## config.mk

```make
export PLATFORM = ihp-sg13g2
export DESIGN_NAME = inst_fetch_arbiter
export DESIGN_NICKNAME = d
export VERILOG_FILES = /design/src/rtl/inst_fetch_arbiter_pkg.sv /design/src/rtl/inst_fetch_arbiter_fetch_tag_fifo.sv /design/src/rtl/inst_fetch_arbiter.sv
export SDC_FILE = /design/constraint.sdc
export NUM_CORES = 1
export LEC_CHECK = 0
export ABC_AREA = 1
export BUFFER_PORTS_ARGS = -buffer_cell sg13g2_buf_2
export CAP_MARGIN = 20
export CORE_ASPECT_RATIO = 0.6
export CORE_MARGIN = 20
export CORE_UTILIZATION = 52
export CTS_CLUSTER_SIZE = 6
export DETAILED_ROUTE_END_ITERATION = 16
export PLACE_DENSITY = 0.83
export REMOVE_ABC_BUFFERS = 1
export SYNTH_ARGS = -nofsm -noshare
export SYNTH_HDL_FRONTEND = slang
export SYNTH_SLANG_ARGS = --single-unit
```

## constraint.sdc

```tcl
create_clock -name SystemClock -period 1.65 [get_ports SystemClock]
set_clock_uncertainty 0.1 [all_clocks]
set_input_delay 0.165 -clock SystemClock [delete_from_list [all_inputs] [get_ports SystemClock]]
set_output_delay 0.165 -clock SystemClock [all_outputs]
set_load 0.03 [all_outputs]
```

## src/rtl/inst_fetch_arbiter_pkg.sv

```systemverilog
`default_nettype none
// ============================================================================
// Package : inst_fetch_arbiter_pkg
// Purpose : Shared types and constants for the instruction-fetch arbiter:
//           request/response bundles, the in-flight fetch tag and the
//           default outstanding-request depth.
// Ports   : n/a (package)
// Rev     : 1.0  initial release
// ============================================================================
package inst_fetch_arbiter_pkg;

  localparam int FETCH_MAX_OUT = 4;
  localparam int FETCH_ADDR_W  = 32;
  localparam int FETCH_DATA_W  = 32;

  // Which fetch port issued a request.
  typedef enum logic {
    OWNER_INST1 = 1'b0,
    OWNER_INST2 = 1'b1
  } fetch_owner_e;

  typedef struct packed {
    logic                    valid;
    logic [FETCH_ADDR_W-1:0] addr;
  } fetch_req_t;

  typedef struct packed {
    logic                    valid;
    logic [FETCH_DATA_W-1:0] data;
  } fetch_resp_t;

  // One entry per in-flight fetch; kill marks a response to be discarded.
  typedef struct packed {
    fetch_owner_e owner;
    logic         kill;
  } fetch_tag_t;

endpackage : inst_fetch_arbiter_pkg
`default_nettype wire

```

## src/rtl/inst_fetch_arbiter_fetch_tag_fifo.sv

```systemverilog
`default_nettype none
// ============================================================================
// Module  : fetch_tag_fifo
// Purpose : DEPTH-deep circular buffer of in-flight fetch tags, kept in
//           memory-request order, with a broadcast kill-all.
// Ports   : clk, rst        - clock, synchronous active-high reset
//           push, push_tag  - append a tag (ignored when full)
//           pop             - drop the head tag (ignored when empty)
//           kill_all        - set kill on every stored entry
//           head_tag        - current oldest entry
//           empty, full     - occupancy flags
// Rev     : 1.0  initial release
// ============================================================================
module fetch_tag_fifo
  import inst_fetch_arbiter_pkg::*;
#(
  parameter int DEPTH = FETCH_MAX_OUT
) (
  input  logic       clk,
  input  logic       rst,
  input  logic       push,
  input  fetch_tag_t push_tag,
  input  logic       pop,
  input  logic       kill_all,
  output fetch_tag_t head_tag,
  output logic       empty,
  output logic       full
);

  localparam int IDX_W = $clog2(DEPTH);
  localparam int PTR_W = IDX_W + 1;

  // Pointers carry one extra wrap bit so equal indices can be told apart
  // as either empty (same wrap) or full (opposite wrap).
  logic [PTR_W-1:0]       wr_ptr_q, wr_ptr_d;
  logic [PTR_W-1:0]       rd_ptr_q, rd_ptr_d;
  fetch_tag_t [DEPTH-1:0] slot_q, slot_d;

  logic w_do_push;
  logic w_do_pop;

  assign empty = (wr_ptr_q == rd_ptr_q);
  assign full  = (wr_ptr_q[IDX_W] != rd_ptr_q[IDX_W]) &&
                 (wr_ptr_q[IDX_W-1:0] == rd_ptr_q[IDX_W-1:0]);

  assign w_do_push = push & ~full;
  assign w_do_pop  = pop & ~empty;

  assign head_tag = slot_q[rd_ptr_q[IDX_W-1:0]];

  always_comb begin
    slot_d   = slot_q;
    wr_ptr_d = wr_ptr_q + PTR_W'(w_do_push);
    rd_ptr_d = rd_ptr_q + PTR_W'(w_do_pop);
    // Marking free slots too is harmless: a push overwrites the whole entry.
    if (kill_all) begin
      for (int i = 0; i < DEPTH; i++) begin
        slot_d[i].kill = 1'b1;
      end
    end
    if (w_do_push) begin
      slot_d[wr_ptr_q[IDX_W-1:0]] = push_tag;
    end
  end

  always_ff @(posedge clk) begin
    if (rst) begin
      wr_ptr_q <= '0;
      rd_ptr_q <= '0;
      slot_q   <= '0;
    end else begin
      wr_ptr_q <= wr_ptr_d;
      rd_ptr_q <= rd_ptr_d;
      slot_q   <= slot_d;
    end
  end

endmodule : fetch_tag_fifo
`default_nettype wire

```

## src/rtl/inst_fetch_arbiter.sv

```systemverilog
`default_nettype none
// ============================================================================
// Module  : inst_fetch_arbiter
// Purpose : Shares one instruction-memory port between two fetch ports with
//           round-robin grants, up to MAX_OUT in-flight fetches, in-order
//           response steering and pipeline-flush kill of in-flight fetches.
// Ports   : SystemClock, rst            - clock, sync active-high reset
//           flush                       - kill in-flight fetches, no grant
//           instN_req_valid/addr/ready  - fetch request handshake, N = 1,2
//           instN_resp_valid/data       - registered one-cycle response
//           mem_req_valid/addr/ready    - memory request handshake
//           mem_resp_valid/data         - in-order memory response
//           err                         - sticky unexpected-response flag
// Rev     : 1.0  initial release
// ============================================================================
module inst_fetch_arbiter
  import inst_fetch_arbiter_pkg::*;
#(
  parameter int ADDR_W  = 32,
  parameter int DATA_W  = 32,
  parameter int MAX_OUT = FETCH_MAX_OUT
) (
  input  logic              SystemClock,
  input  logic              rst,
  input  logic              flush,
  input  logic              inst1_req_valid,
  input  logic [ADDR_W-1:0] inst1_req_addr,
  output logic              inst1_req_ready,
  input  logic              inst2_req_valid,
  input  logic [ADDR_W-1:0] inst2_req_addr,
  output logic              inst2_req_ready,
  output logic              inst1_resp_valid,
  output logic [DATA_W-1:0] inst1_resp_data,
  output logic              inst2_resp_valid,
  output logic [DATA_W-1:0] inst2_resp_data,
  output logic              mem_req_valid,
  output logic [ADDR_W-1:0] mem_req_addr,
  input  logic              mem_req_ready,
  input  logic              mem_resp_valid,
  input  logic [DATA_W-1:0] mem_resp_data,
  output logic              err
);

  fetch_owner_e      prio_q, prio_d;
  logic              err_q, err_d;
  logic              resp1_valid_q, resp1_valid_d;
  logic              resp2_valid_q, resp2_valid_d;
  logic [DATA_W-1:0] resp1_data_q, resp1_data_d;
  logic [DATA_W-1:0] resp2_data_q, resp2_data_d;

  logic       w_grant1, w_grant2;
  logic       w_xfer;
  logic       w_pop;
  logic       w_deliver;
  logic       w_empty, w_full;
  fetch_tag_t w_head;
  fetch_tag_t w_push_tag;

  // Port 2 wins only when alone or when it holds priority.
  assign w_grant2 = inst2_req_valid & (~inst1_req_valid | (prio_q == OWNER_INST2));
  assign w_grant1 = inst1_req_valid & ~w_grant2;

  // full is the pre-update occupancy, so a same-cycle pop never frees a slot.
  assign mem_req_valid = (inst1_req_valid | inst2_req_valid) & ~w_full & ~flush & ~rst;
  assign mem_req_addr  = w_grant1 ? inst1_req_addr :
                         w_grant2 ? inst2_req_addr : '0;

  assign w_xfer          = mem_req_valid & mem_req_ready;
  assign inst1_req_ready = w_grant1 & w_xfer;
  assign inst2_req_ready = w_grant2 & w_xfer;

  assign w_push_tag.owner = w_grant2 ? OWNER_INST2 : OWNER_INST1;
  assign w_push_tag.kill  = 1'b0;

  // A flush in the pop cycle kills that head as well, hence the extra term.
  assign w_pop     = mem_resp_valid & ~w_empty;
  assign w_deliver = w_pop & ~w_head.kill & ~flush;

  fetch_tag_fifo #(
    .DEPTH (MAX_OUT)
  ) u_tag_fifo (
    .clk      (SystemClock),
    .rst      (rst),
    .push     (w_xfer),
    .push_tag (w_push_tag),
    .pop      (w_pop),
    .kill_all (flush),
    .head_tag (w_head),
    .empty    (w_empty),
    .full     (w_full)
  );

  always_comb begin
    prio_d        = prio_q;
    err_d         = err_q | (mem_resp_valid & w_empty);
    resp1_valid_d = 1'b0;
    resp2_valid_d = 1'b0;
    resp1_data_d  = resp1_data_q;
    resp2_data_d  = resp2_data_q;
    // Priority moves only on a completed transfer, so stalls keep it put.
    if (w_xfer) begin
      prio_d = w_grant1 ? OWNER_INST2 : OWNER_INST1;
    end
    if (w_deliver) begin
      if (w_head.owner == OWNER_INST2) begin
        resp2_valid_d = 1'b1;
        resp2_data_d  = mem_resp_data;
      end else begin
        resp1_valid_d = 1'b1;
        resp1_data_d  = mem_resp_data;
      end
    end
  end

  always_ff @(posedge SystemClock) begin
    if (rst) begin
      prio_q        <= OWNER_INST1;
      err_q         <= 1'b0;
      resp1_valid_q <= 1'b0;
      resp2_valid_q <= 1'b0;
      resp1_data_q  <= '0;
      resp2_data_q  <= '0;
    end else begin
      prio_q        <= prio_d;
      err_q         <= err_d;
      resp1_valid_q <= resp1_valid_d;
      resp2_valid_q <= resp2_valid_d;
      resp1_data_q  <= resp1_data_d;
      resp2_data_q  <= resp2_data_d;
    end
  end

  assign inst1_resp_valid = resp1_valid_q;
  assign inst2_resp_valid = resp2_valid_q;
  assign inst1_resp_data  = resp1_data_q;
  assign inst2_resp_data  = resp2_data_q;
  assign err              = err_q;

endmodule : inst_fetch_arbiter
`default_nettype wire

```

==> results.md, run 1 <==
- Layout cell share with drive strength beyond 1: 38.4%
- Flop pwr share: 50.1%
- Antenna Cells: 0
- Worst skew pair latency: a little under 300 ps
- Finished layout cell area: 12200 um2
- Metal4 wire length: 456 um
- Overflow left after global routing: 0
- Via count: 4935
- Arrival @ worst endpoint: 1670 ps
- Rows: 26
- Slew @ Worst Pin: between 200 and 250 ps
- DP HPWL: 18900 um
- Initial detailed-routing violation count: 376
- Worst r2r dst: inst2_resp_data[9]$_SDFFE_PP0P_
- Vias per cell: 5.14
- Final wirelength: 22900 um
- P per Cell Area: roughly 450 nW/um2
- GRT Util Overall: 10.2%
- CP endpoint kind: flop
- Vias in the first global route: 5138
- Part of the power in combinational logic: about 11%
- Relative slew margins: 90.9%
- Int Power: around 4.5 mW
- Largest net degree at the start of global routing: 17
- Hold Violations, Final: 0
- Die area: 30200 um2
- Reg clk slew, reported paths: 30 ps
- Setup crit start: u_tag_fifo.rd_ptr_q[0]$_SDFF_PP0_
- CTS sink count: 82
- Failing checks: max-fanout violations
- Post-Synthesis Cells: about 610
- Mean Syn Cell Area: 15.1 um2
- Placeable core area: 16800 um2
- Metal3 Wirelength: 9080 um
- Max-fanout violation count: 1
- Port bufs: between 200 and 250
- Unique masters post-synth: 24
- CTS tree: built
- Nature of the critical path startpoint: flop
- Switching share of power: 19.5%
- Clk root buf: buf_8
- Antenna viol nets, final: 0
- Critical Path Sink: inst2_resp_data[9]$_SDFFE_PP0P_
- Drc violations: 0
- Worst vdd ir: 8.73 mV
- Mapped Area: a little over 9000 um2
- Area Growth Syn to Fin: 33.4%
- Clk pwr share: 38.6%
- Final min period: 1590 ps
- PnR Total Power: around 5.6 mW
- CTS Buffer Depth: 2
- Max Cap Violations: 0
- Register area share after synthesis: 43.8%
- Slew Limit Fails: 0
- Die width: between 200 and 250 um
- Final #Nets: 1052
- Area of placed instances: 11300 um2
- Gpl congestion: 0.544
- Max Fclk: 627 MHz
- Tapcells: 0
- Die height: 143 um
- Critical R2R Launch: u_tag_fifo.rd_ptr_q[0]$_SDFF_PP0_
- Initial Util: 54.6%
- Number of top-level pins: 205
- Tcrit/Tclk final: between 90% and 100%
- P_sw: 1.08 mW
- Hold Slack: approximately 30 ps
- #FFs+latches synth: 82
- Initial antenna violation count: 0
- Final setup fails: 0
- Crit Path Class: reg -> reg
- Yosys warns: 1
- Crit-path max FO: 8
- Average wire per cell in the routed design: 23.8 um
- Reg2reg path depth: 11
- Hold Path Class: in -> reg
- Worst reg-to-reg setup slack: 60 ps
- CP required: 1730 ps
- DR pass1 iterations: 4
- Run status: finished with violations
- Number of buffers created by CTS: 17
- DRT Metal2 WL: 13300 um
- Global-route wire length before repair: 35100 um
- H-tree Lvls: 4
- Leak pwr: roughly 370 nW
==> cell usage in the layout (no fill, tap or decap), drive strengths merged <==
cell type / synthesis / routed
a21oi: 72 / 72
and2: 3 / 3
buf: 48 / 306
dfrbpq: 82 / 82
dlygate4sd3: 0 / 2
inv: 76 / 90
nand2: 110 / 110
nand2b: 4 / 4
nand3: 72 / 72
nor2: 79 / 79
nor2b: 8 / 8
nor3: 5 / 5
nor4: 2 / 2
o21ai: 40 / 40
tiehi: 1 / 82
xnor2: 3 / 3
xor2: 1 / 1
==> worst max-delay path, stage by stage, from the launching register on <==
cell and delay [ps]:
dfrbpq_2 250, inv_4 50, o21ai_1 100, nand3_1 180
nor2_2 130, buf_2 140, buf_4 130, buf_4 100
buf_2 110, nand3_1 110, nand2_2 50, nor2_2 30
==> cell type report <==
| cell class | count | area, um2 |
|---|---|---|
| multi-input cells | 399 | 3740 |
| flip-flops and latches | 82 | 4020 |
| clock buffers | 17 | 749 |
| fillers | 797 | 4570 |
| inverters | 76 | 419 |
| repair buffers | 291 | 2630 |
| clock inverters | 14 | 76.2 |
| tie cells | 82 | 595 |
==> cells in the mapped netlist <==
master | instances | area [um2]
a21oi_1 | 71 | 644
a21oi_2 | 1 | 14.5
and2_1 | 3 | 27.2
buf_1 | 16 | 116
buf_16 | 12 | 544
buf_4 | 16 | 232
buf_8 | 4 | 94.3
dfrbpq_1 | 82 | 4020
inv_1 | 75 | 408
inv_4 | 1 | 10.9
nand2_1 | 51 | 370
nand2_2 | 59 | 642
nand2b_1 | 4 | 36.3
nand3_1 | 72 | 653
nor2_1 | 22 | 160
nor2_2 | 57 | 621
nor2b_1 | 7 | 63.5
nor2b_2 | 1 | 12.7
nor3_1 | 5 | 45.4
nor4_1 | 2 | 21.8
o21ai_1 | 40 | 363
tiehi | 1 | 7.26
xnor2_1 | 3 | 43.5
xor2_1 | 1 | 14.5
==> registers in the layout, indices dropped and copies added, names as in the netlist <==
signal / count
err: 1
u_tag_fifo.rd_ptr_q: 3
u_tag_fifo.slot_q: 8
inst1_resp_valid: 1
u_tag_fifo.wr_ptr_q: 3
inst1_resp_data: 32
inst2_resp_data: 32
inst2_resp_valid: 1
prio_q: 1
==> power by group through the flow <==
stage,Sequential (mW),Clock [mW],Combinational [mW]
after CTS,2.78,2.18,0.620
final,2.78,2.15,0.630
after global placement,2.80,0,0.586
after floorplan,2.83,0,0.325
after global routing,2.78,2.25,0.684
after detailed placement,2.80,0,0.610
==> cell families (layout without fill, tap and decap cells) <==
logic type / after synthesis / count (layout) / synth area share, %
AND/OR/NAND/NOR: 283 / 283 / 29.0
buffers and inverters: 124 / 398 / 15.3
AO/OA/AOI/OAI: 112 / 112 / 11.1
flip-flops: 82 / 82 / 43.8
XOR/XNOR: 4 / 4 / 0.634
other: 1 / 82 / 0.0792
==> per-layer routing <==
layer | share of wire (%) | track usage (%)
Metal2 | 58 | 28.0
Metal3 | 40 | 14.6
Metal4 | 2.0 | 0.0305
Metal5 | 0 | 0
==> stage by stage <==
stage | std cells | util, % | setup TNS, ps | setup slack, ps
detailed placement | 921 | 67.3 | -3910 | -220
floorplan | 639 | - | -51320 | -684
global placement | 918 | 67.1 | 0 | 160
CTS | 957 | 72.5 | -0.222 | -0.222
finish | 961 | 72.8 | 0 | 55.8
global route | 961 | 72.8 | -61.8 | -29.5
==> how the worst min path moves through the flow <==
stage,cells after the start,slack [ps],to,from
finish,3,30,u_tag_fifo.slot_q[2]$_SDFF_PP0_,flush
global placement,2,180,inst2_resp_data[7]$_SDFFE_PP0P_,inst2_resp_data[7]$_SDFFE_PP0P_
global route,3,30,u_tag_fifo.slot_q[0]$_SDFF_PP0_,flush
floorplan,1,120,err$_SDFF_PP0_,rst
CTS,3,20,u_tag_fifo.slot_q[2]$_SDFF_PP0_,flush
detailed placement,2,180,inst2_resp_data[2]$_SDFFE_PP0P_,inst2_resp_data[2]$_SDFFE_PP0P_
==> timing repair <==
item                       in CTS  in global routing
hold endpoints to repair        2                  0
pin swaps                       3                  5
setup endpoints to repair      39                 50
resized for setup               2                  5
hold buffers                    2                  0
setup buffers                   3                  5
Power figures use the tool's default switching activity.
==> inputs of run 2 (changes only) <==
- CORE_UTILIZATION: 52 -> 49
- PLACE_DENSITY: 0.83 -> 0.82
- SYNTH_HIERARCHICAL: unset -> 1
==> results.md, run 2 <==
- Number of top-level pins: 205 (unchanged)
- Largest net degree at the start of global routing: 17 (unchanged)
- Finished layout cell area: 11400 um2 (-6.4%)
- CTS sink count: 82 (unchanged)
- Nature of the critical path startpoint: flop
- Average wire per cell in the routed design: 24.3 um (+2.1%)
- Hold path startpoint: mem_resp_data[10]
- Worst stage delay on the critical path: 220 ps (-30 ps)
- Most frequent cell after synthesis: inv_1
- Area Growth Syn to Fin: 52.9%
- Max-fanout violation count: 1 (unchanged)
- Reg2reg path depth: 12 (+1)
- Area of placed instances: 10000 um2 (-11%)
- P per Cell Area: 467 nW/um2 (+2.8%)
- Relative slew margins: 88.6% (-2.3 points)
- Tapcells: 0 (unchanged)
- Most used cell, CP: inv_1
- Antenna viol nets, final: 0 (unchanged)
- Register area: 4020 um2 (about the same)
- Crit-path cells: xnor2_1 > nand3_1 > inv_1 > inv_1 > nand2_1 > nor2_2 > nand3_1 > inv_1 > buf_2
- Register area share after synthesis: 53.7% (+9.8 points)
- Initial antenna violation count: 0 (unchanged)
- Mean Syn Cell Area: 14.5 um2 (-4.4%)
- Hold Path Depth: 3 (unchanged)
- Worst vdd ir: 6.41 mV (-27%)
- Final design utilization: 79.2% (+6.4 points)
- Die width: 200 um (-5.6%)
- Most frequent cells in the layout: 211 x buf_2, 131 x inv_1, 97 x o21ai_1, 82 x tiehi, 80 x dfrbpq_1
- Final #Nets: 986 (-6.3%)
- Worst reg-to-reg setup slack: 90 ps (+30 ps)
- Clk root buf: buf_8
- Via count: 4563 (-7.5%)
- CP required: 1380 ps (-350 ps)
- Hold Path Class: in -> reg
- H-tree Lvls: 4 (unchanged)
- Slew Limit Fails: 0 (unchanged)
- Max Cap Violations: 0 (unchanged)
- Overflow left after global routing: 0 (unchanged)
- Initial detailed-routing violation count: 279 (-26%)
- Synth area leader: dfrbpq_1
- Worst r2r dst: u_tag_fifo/slot_q[3]$_SDFFE_PP0P_
- Critical R2R Launch: u_tag_fifo/wr_ptr_q[0]$_SDFF_PP0_
- Antenna Cells: 0 (unchanged)
- Number of buffers created by CTS: 17 (unchanged)
- Initial Util: 51.8% (-2.8 points)
- Die area: 27100 um2 (-10%)
- Synth top area share: 53.7% (+9.8 points)
- Tcrit/Tclk final: 95.3% (-1.3 points)
- Drc violations: 0 (unchanged)
- Placeable core area: 14500 um2 (-14%)
- Arrival @ worst endpoint: 1310 ps (-360 ps)
- DR pass1 iterations: 4 (unchanged)
- Slew @ Worst Pin: 285 ps (+57.0 ps)
- Yosys warns: 4 (+3)
- PnR worst setup slack: 77.4 ps (+21.6 ps)
- Post-Synthesis Cells: 518 (-15%)
- Crit Path Class: reg -> out
- GRT Util Overall: 10.7% (+0.51 points)
- Hold endpoint: inst1_resp_data[10]$_SDFFE_PP0P_
- #FFs+latches synth: 82 (unchanged)
- Port bufs: 204 (unchanged)
- Failing checks: max-fanout violations
- Layout cell share with drive strength beyond 1: 26.9% (-11 points)
- Crit-path max FO: 7 (-1)
- Global-route wire length before repair: 32300 um (-7.8%)
- Run status: finished with violations
- Gpl congestion: 0.640 (+18%)
- Crit-path slowest cell: dfrbpq_1
- CTS Buffer Depth: 2 (unchanged)
- Fillcell total: 592 (-26%)
- CTS tree: built
- Vias per cell: 5.10 (-0.72%)
- Post-synth top cells: 117 x inv_1, 97 x o21ai_1, 82 x dfrbpq_1
- DP HPWL: 16800 um (-11%)
- CP endpoint kind: primary output
- Rows: 24 (-7.7%)
- Multi-input gate area: 2530 um2 (-32%)
- Reg clk slew, reported paths: 30 ps (about the same)
- Leak pwr: 283 nW (-24%)
- Final wirelength: 21800 um (-4.9%)
- Leading cell type in the layout, fill and taps excluded: buf_2
- Unique masters post-synth: 24 (unchanged)
- Hold Violations, Final: 0 (unchanged)
- Final setup fails: 0 (unchanged)
- Worst skew pair latency: 290 ps (about the same)
- CP Buf/Inv Count: 4 (-1)
- Die height: 136 um (-5.0%)
- Pre-CTS setup slack: 35.0 ps (+255 ps)
- Area contributors post-synth: dfrbpq_1 54%, o21ai_1 12%, a21oi_1 9.3%
- Main synth FF type: dfrbpq_1
- Hold Slack: 6.75 ps (-23.7 ps)
- Vias in the first global route: 4624 (-10%)
- Mapped Area: 7490 um2 (-18%)
- Largest delay share family, worst path: simple AND/OR/NAND/NOR gates
- Final min period: 1570 ps (-21.6 ps)
- Max Fclk: 636 MHz (+1.4%)
-- run 2: cell count changes in the layout (fill, tap and decap cells not counted), sizes merged, moves of 30 or more --
cell         change
o21ai           +57
nand2           -50
buf             -30
dlygate4sd3     +31
nor2            -60
inv             +42
nand3           -57
-- run 2: how the worst max path moves through the flow --
stage | from | to | cells after the start
final | u_tag_fifo/wr_ptr_q[0]$_SDFF_PP0_ | inst1_req_ready | 9
after global routing | u_tag_fifo/rd_ptr_q[2]$_SDFF_PP0_ | inst1_req_ready | 9
after CTS | u_tag_fifo/rd_ptr_q[0]$_SDFF_PP0_ | inst2_req_ready | 9
after detailed placement | u_tag_fifo/rd_ptr_q[0]$_SDFF_PP0_ | u_tag_fifo/slot_q[3]$_SDFFE_PP0P_ | 12
after global placement | u_tag_fifo/rd_ptr_q[0]$_SDFF_PP0_ | u_tag_fifo/wr_ptr_q[2]$_SDFF_PP0_ | 12
after floorplan | u_tag_fifo/wr_ptr_q[1]$_SDFF_PP0_ | inst2_resp_data[0]$_SDFFE_PP0P_ | 7
-- run 2: timing repair --
action                                 CTS  global route
setup endpoints to repair                0            45
endpoints found under the hold margin   55             0
gates resized for setup                  0             7
hold buffers                            33             0
setup buffers                            0             6
-- run 2: metal layers --
metal | vias up | global-route usage [%] | routed length, um | part of all wire [%]
Metal5 | - | 0 | 0 | 0
Metal4 | 0 | 0.187 | 903 | 4.2
Metal3 | 137 | 15.5 | 8690 | 40
Metal2 | 2070 | 29.0 | 12200 | 56
Metal1 | 2356 | - | - | -
-- run 2: logic make-up after synthesis --
family,share of synthesized area [%]
compound gates,21.4
xor+xnor,0.776
buf+inv,12.4
flops,53.7
other cells,0.291
simple gates,11.5
-- run 2: final cells by class --
class,count,share of cell area (%)
sequential,82,35.1
clock inverter,14,0.666
timing repair buffer,292,24.5
clock buffer,17,6.55
multi-input combinational,287,22.1
inverter,118,5.66
tie,85,5.39
-- run 2: metrics by stage --
stage,instances,power (mW),setup TNS (ps)
3_3_place_gp,825,3.14,0
5_1_grt,895,5.48,-31.3
4_1_cts,889,5.34,0
2_1_floorplan,572,2.96,-53790
3_5_place_dp,825,3.15,0
6_report,895,5.35,0
-- run 2: worst reg2reg max path: cells and delay by family, from the launching register on --
family / cells / stage delay (ps)
XOR/XNOR: 1 / 130
buffers and inverters: 3 / 170
flip-flops: 1 / 220
AND/OR/NAND/NOR: 8 / 830
-- run 2: power by group --
part	total (mW)	switching [mW]	internal [mW]
Clock	2.15	0.676	1.47
Combinational	0.461	0.267	0.194
Sequential	2.74	0.0110	2.72
==> inputs of run 3 (changes only) <==
- PLACE_DENSITY: 0.82 -> 0.78
==> results.md, run 3 (same netlist as run 2, synthesis figures left out) <==
- CP required: 1710 ps (+330 ps)
- Via count: 4479 (-1.8%)
- Gpl congestion: 0.607 (-5.2%)
- CTS sink count: 82 (unchanged)
- Register area: 4020 um2 (about the same)
- Vias in the first global route: 4503 (-2.6%)
- CTS Buffer Depth: 2 (unchanged)
- Initial detailed-routing violation count: 215 (-23%)
- Part of the power in combinational logic: 8.6% (about the same)
- Tapcells: 0 (unchanged)
- Hold Slack: 4.62 ps (-2.13 ps)
- Tcrit/Tclk final: 91.5% (-3.8 points)
- Antenna viol nets, final: 0 (unchanged)
- Leading cell type in the layout, fill and taps excluded: buf_2
- Global-route wire length before repair: 31700 um (-1.9%)
- Number of top-level pins: 205 (unchanged)
- Max Fclk: 663 MHz (+4.2%)
- Crit-path cells: xnor2_1 > nand3_1 > inv_2 > nor2_2 > nand3_1 > buf_4 > buf_2 > buf_4 > o21ai_1 > a21oi_1
- Final design utilization: 79.4% (+0.23 points)
- Flop pwr share: 51.3% (about the same)
- PnR Total Power: 5.33 mW (-0.25%)
- Die height: 136 um (unchanged)
- Arrival @ worst endpoint: 1570 ps (+260 ps)
- Hold Path Class: in -> reg
- Antenna Cells: 0 (unchanged)
- Setup TNS Final: 0 ps (unchanged)
- Max-fanout violation count: 1 (unchanged)
- Reg clk slew, reported paths: 30 ps (about the same)
- CTS tree: built
- Layout cell share with drive strength beyond 1: 28.1% (+1.1 points)
- Initial antenna violation count: 0 (unchanged)
- Clk pwr share: 40.1% (about the same)
- Port bufs: 204 (unchanged)
- Vias per cell: 5.01 (-1.7%)
- Crit-path slowest cell: dfrbpq_2
- H-tree Lvls: 4 (unchanged)
- Final wirelength: 21300 um (-2.2%)
- GRT Util Overall: 10.5% (-0.25 points)
- Nature of the critical path startpoint: flop
- Worst vdd ir: 10.2 mV (+59%)
- DP HPWL: 16800 um (+0.29%)
- Largest net degree at the start of global routing: 17 (unchanged)
- RSZ-0062 raised after global routing: no
- Overflow left after global routing: 0 (unchanged)
- P per Cell Area: 465 nW/um2 (-0.53%)
- Multi-input gate area: 2520 um2 (-0.36%)
- Max Cap Violations: 0 (unchanged)
- Final #Nets: 985 (-0.10%)
- Initial Util: 51.8% (unchanged)
- Switching share of power: 17.6% (-0.20 points)
- Hold Violations, Final: 0 (unchanged)
- Die area: 27100 um2 (unchanged)
- Leak pwr: 285 nW (+0.83%)
- Clk root buf: buf_8
- Failing checks: max-fanout violations
- Slew Limit Fails: 0 (unchanged)
- Relative slew margins: 91.2% (+2.5 points)
- DR pass1 iterations: 4 (unchanged)
- Int Power: 4.39 mW (about the same)
- Die width: 200 um (unchanged)
- CP endpoint kind: flop
- Rows: 24 (unchanged)
- Worst stage delay on the critical path: 220 ps (about the same)
- Fillcell total: 575 (-2.9%)
- Slew @ Worst Pin: 221 ps (-63.9 ps)
- Final min period: 1510 ps (-63.1 ps)
- Worst skew pair latency: 290 ps (about the same)
- Placeable core area: 14500 um2 (unchanged)
- Run status: finished with violations
- Average wire per cell in the routed design: 23.8 um (-2.1%)
- Drc violations: 0 (unchanged)
- Crit-path max FO: 8 (+1)
- P_sw: 0.940 mW (-1.4%)
- Area Growth Syn to Fin: 53.3%
- Final setup fails: 0 (unchanged)
- Crit Path Class: reg -> reg
- Most frequent cells in the layout: 216 x buf_2, 130 x inv_1, 97 x o21ai_1, 82 x tiehi, 79 x dfrbpq_1
- Number of buffers created by CTS: 17 (unchanged)
[run 3: cell count changes in the layout (fill, tap and decap cells not counted), sizes merged]
| cell | before | now |
|---|---|---|
| dlygate4sd3 | 33 | 32 |
[run 3: power groups by stage]
stage / logic (mW) / registers, mW / clock network, mW
after floorplan: 0.193 / 2.77 / 0
after global placement: 0.391 / 2.76 / 0
after detailed placement: 0.400 / 2.76 / 0
after CTS: 0.448 / 2.73 / 2.16
after global routing: 0.499 / 2.73 / 2.23
final: 0.459 / 2.73 / 2.14
[run 3: path summary, 6_finish.rpt]
path | from | end | slack, ps | cells after the start
min reg2reg | inst2_resp_data[22]$_SDFFE_PP0P_ | inst2_resp_data[22]$_SDFFE_PP0P_ | 190 | 2
min | mem_resp_data[12] | inst2_resp_data[12]$_SDFFE_PP0P_ | 5 | 3
max reg2reg | u_tag_fifo/rd_ptr_q[0]$_SDFF_PP0_ | inst2_resp_data[23]$_SDFFE_PP0P_ | 140 | 10
max | u_tag_fifo/rd_ptr_q[0]$_SDFF_PP0_ | inst2_resp_data[23]$_SDFFE_PP0P_ | 140 | 10
[run 3: repair_timing]
| item | 4_1_cts | 5_1_grt |
|---|---|---|
| resized for setup | 1 | 12 |
| setup buffers | 0 | 2 |
| hold buffers | 30 | 2 |
| pin swaps | 0 | 2 |
| setup endpoints to repair | 1 | 32 |
| hold endpoints to repair | 49 | 2 |
[run 3: metrics by stage]
step / instances / area [um2] / setup WS, ps
final: 894 / 11500 / 141
after detailed placement: 829 / 10100 / 94.2
after global placement: 829 / 10100 / 220
after floorplan: 572 / 7800 / -757
after global routing: 894 / 11500 / 0.836
after CTS: 890 / 11400 / 24.9
[run 3: layout make-up]
class / count / share of cell area (%)
clock buffer: 17 / 6.53
clock inverter: 14 / 0.664
timing repair buffer: 291 / 24.7
tie: 85 / 5.37
sequential: 82 / 35.0
multi-input combinational: 287 / 22.0
inverter: 118 / 5.66
[run 3: critical path, delay by kind of cell (launching register included)]
family	cells	cell delay, ps
flip-flops	1	220
XOR/XNOR	1	120
AND/OR/NAND/NOR	3	300
AO/OA/AOI/OAI	2	190
buffers and inverters	4	430
[run 3: layer usage]
layer	vias to the layer above	track usage [%]	routed length (um)
Metal5	-	0	43
Metal3	105	15.3	8530
Metal1	2359	-	-
Metal4	4	0.187	521
Metal2	2011	28.1	12200
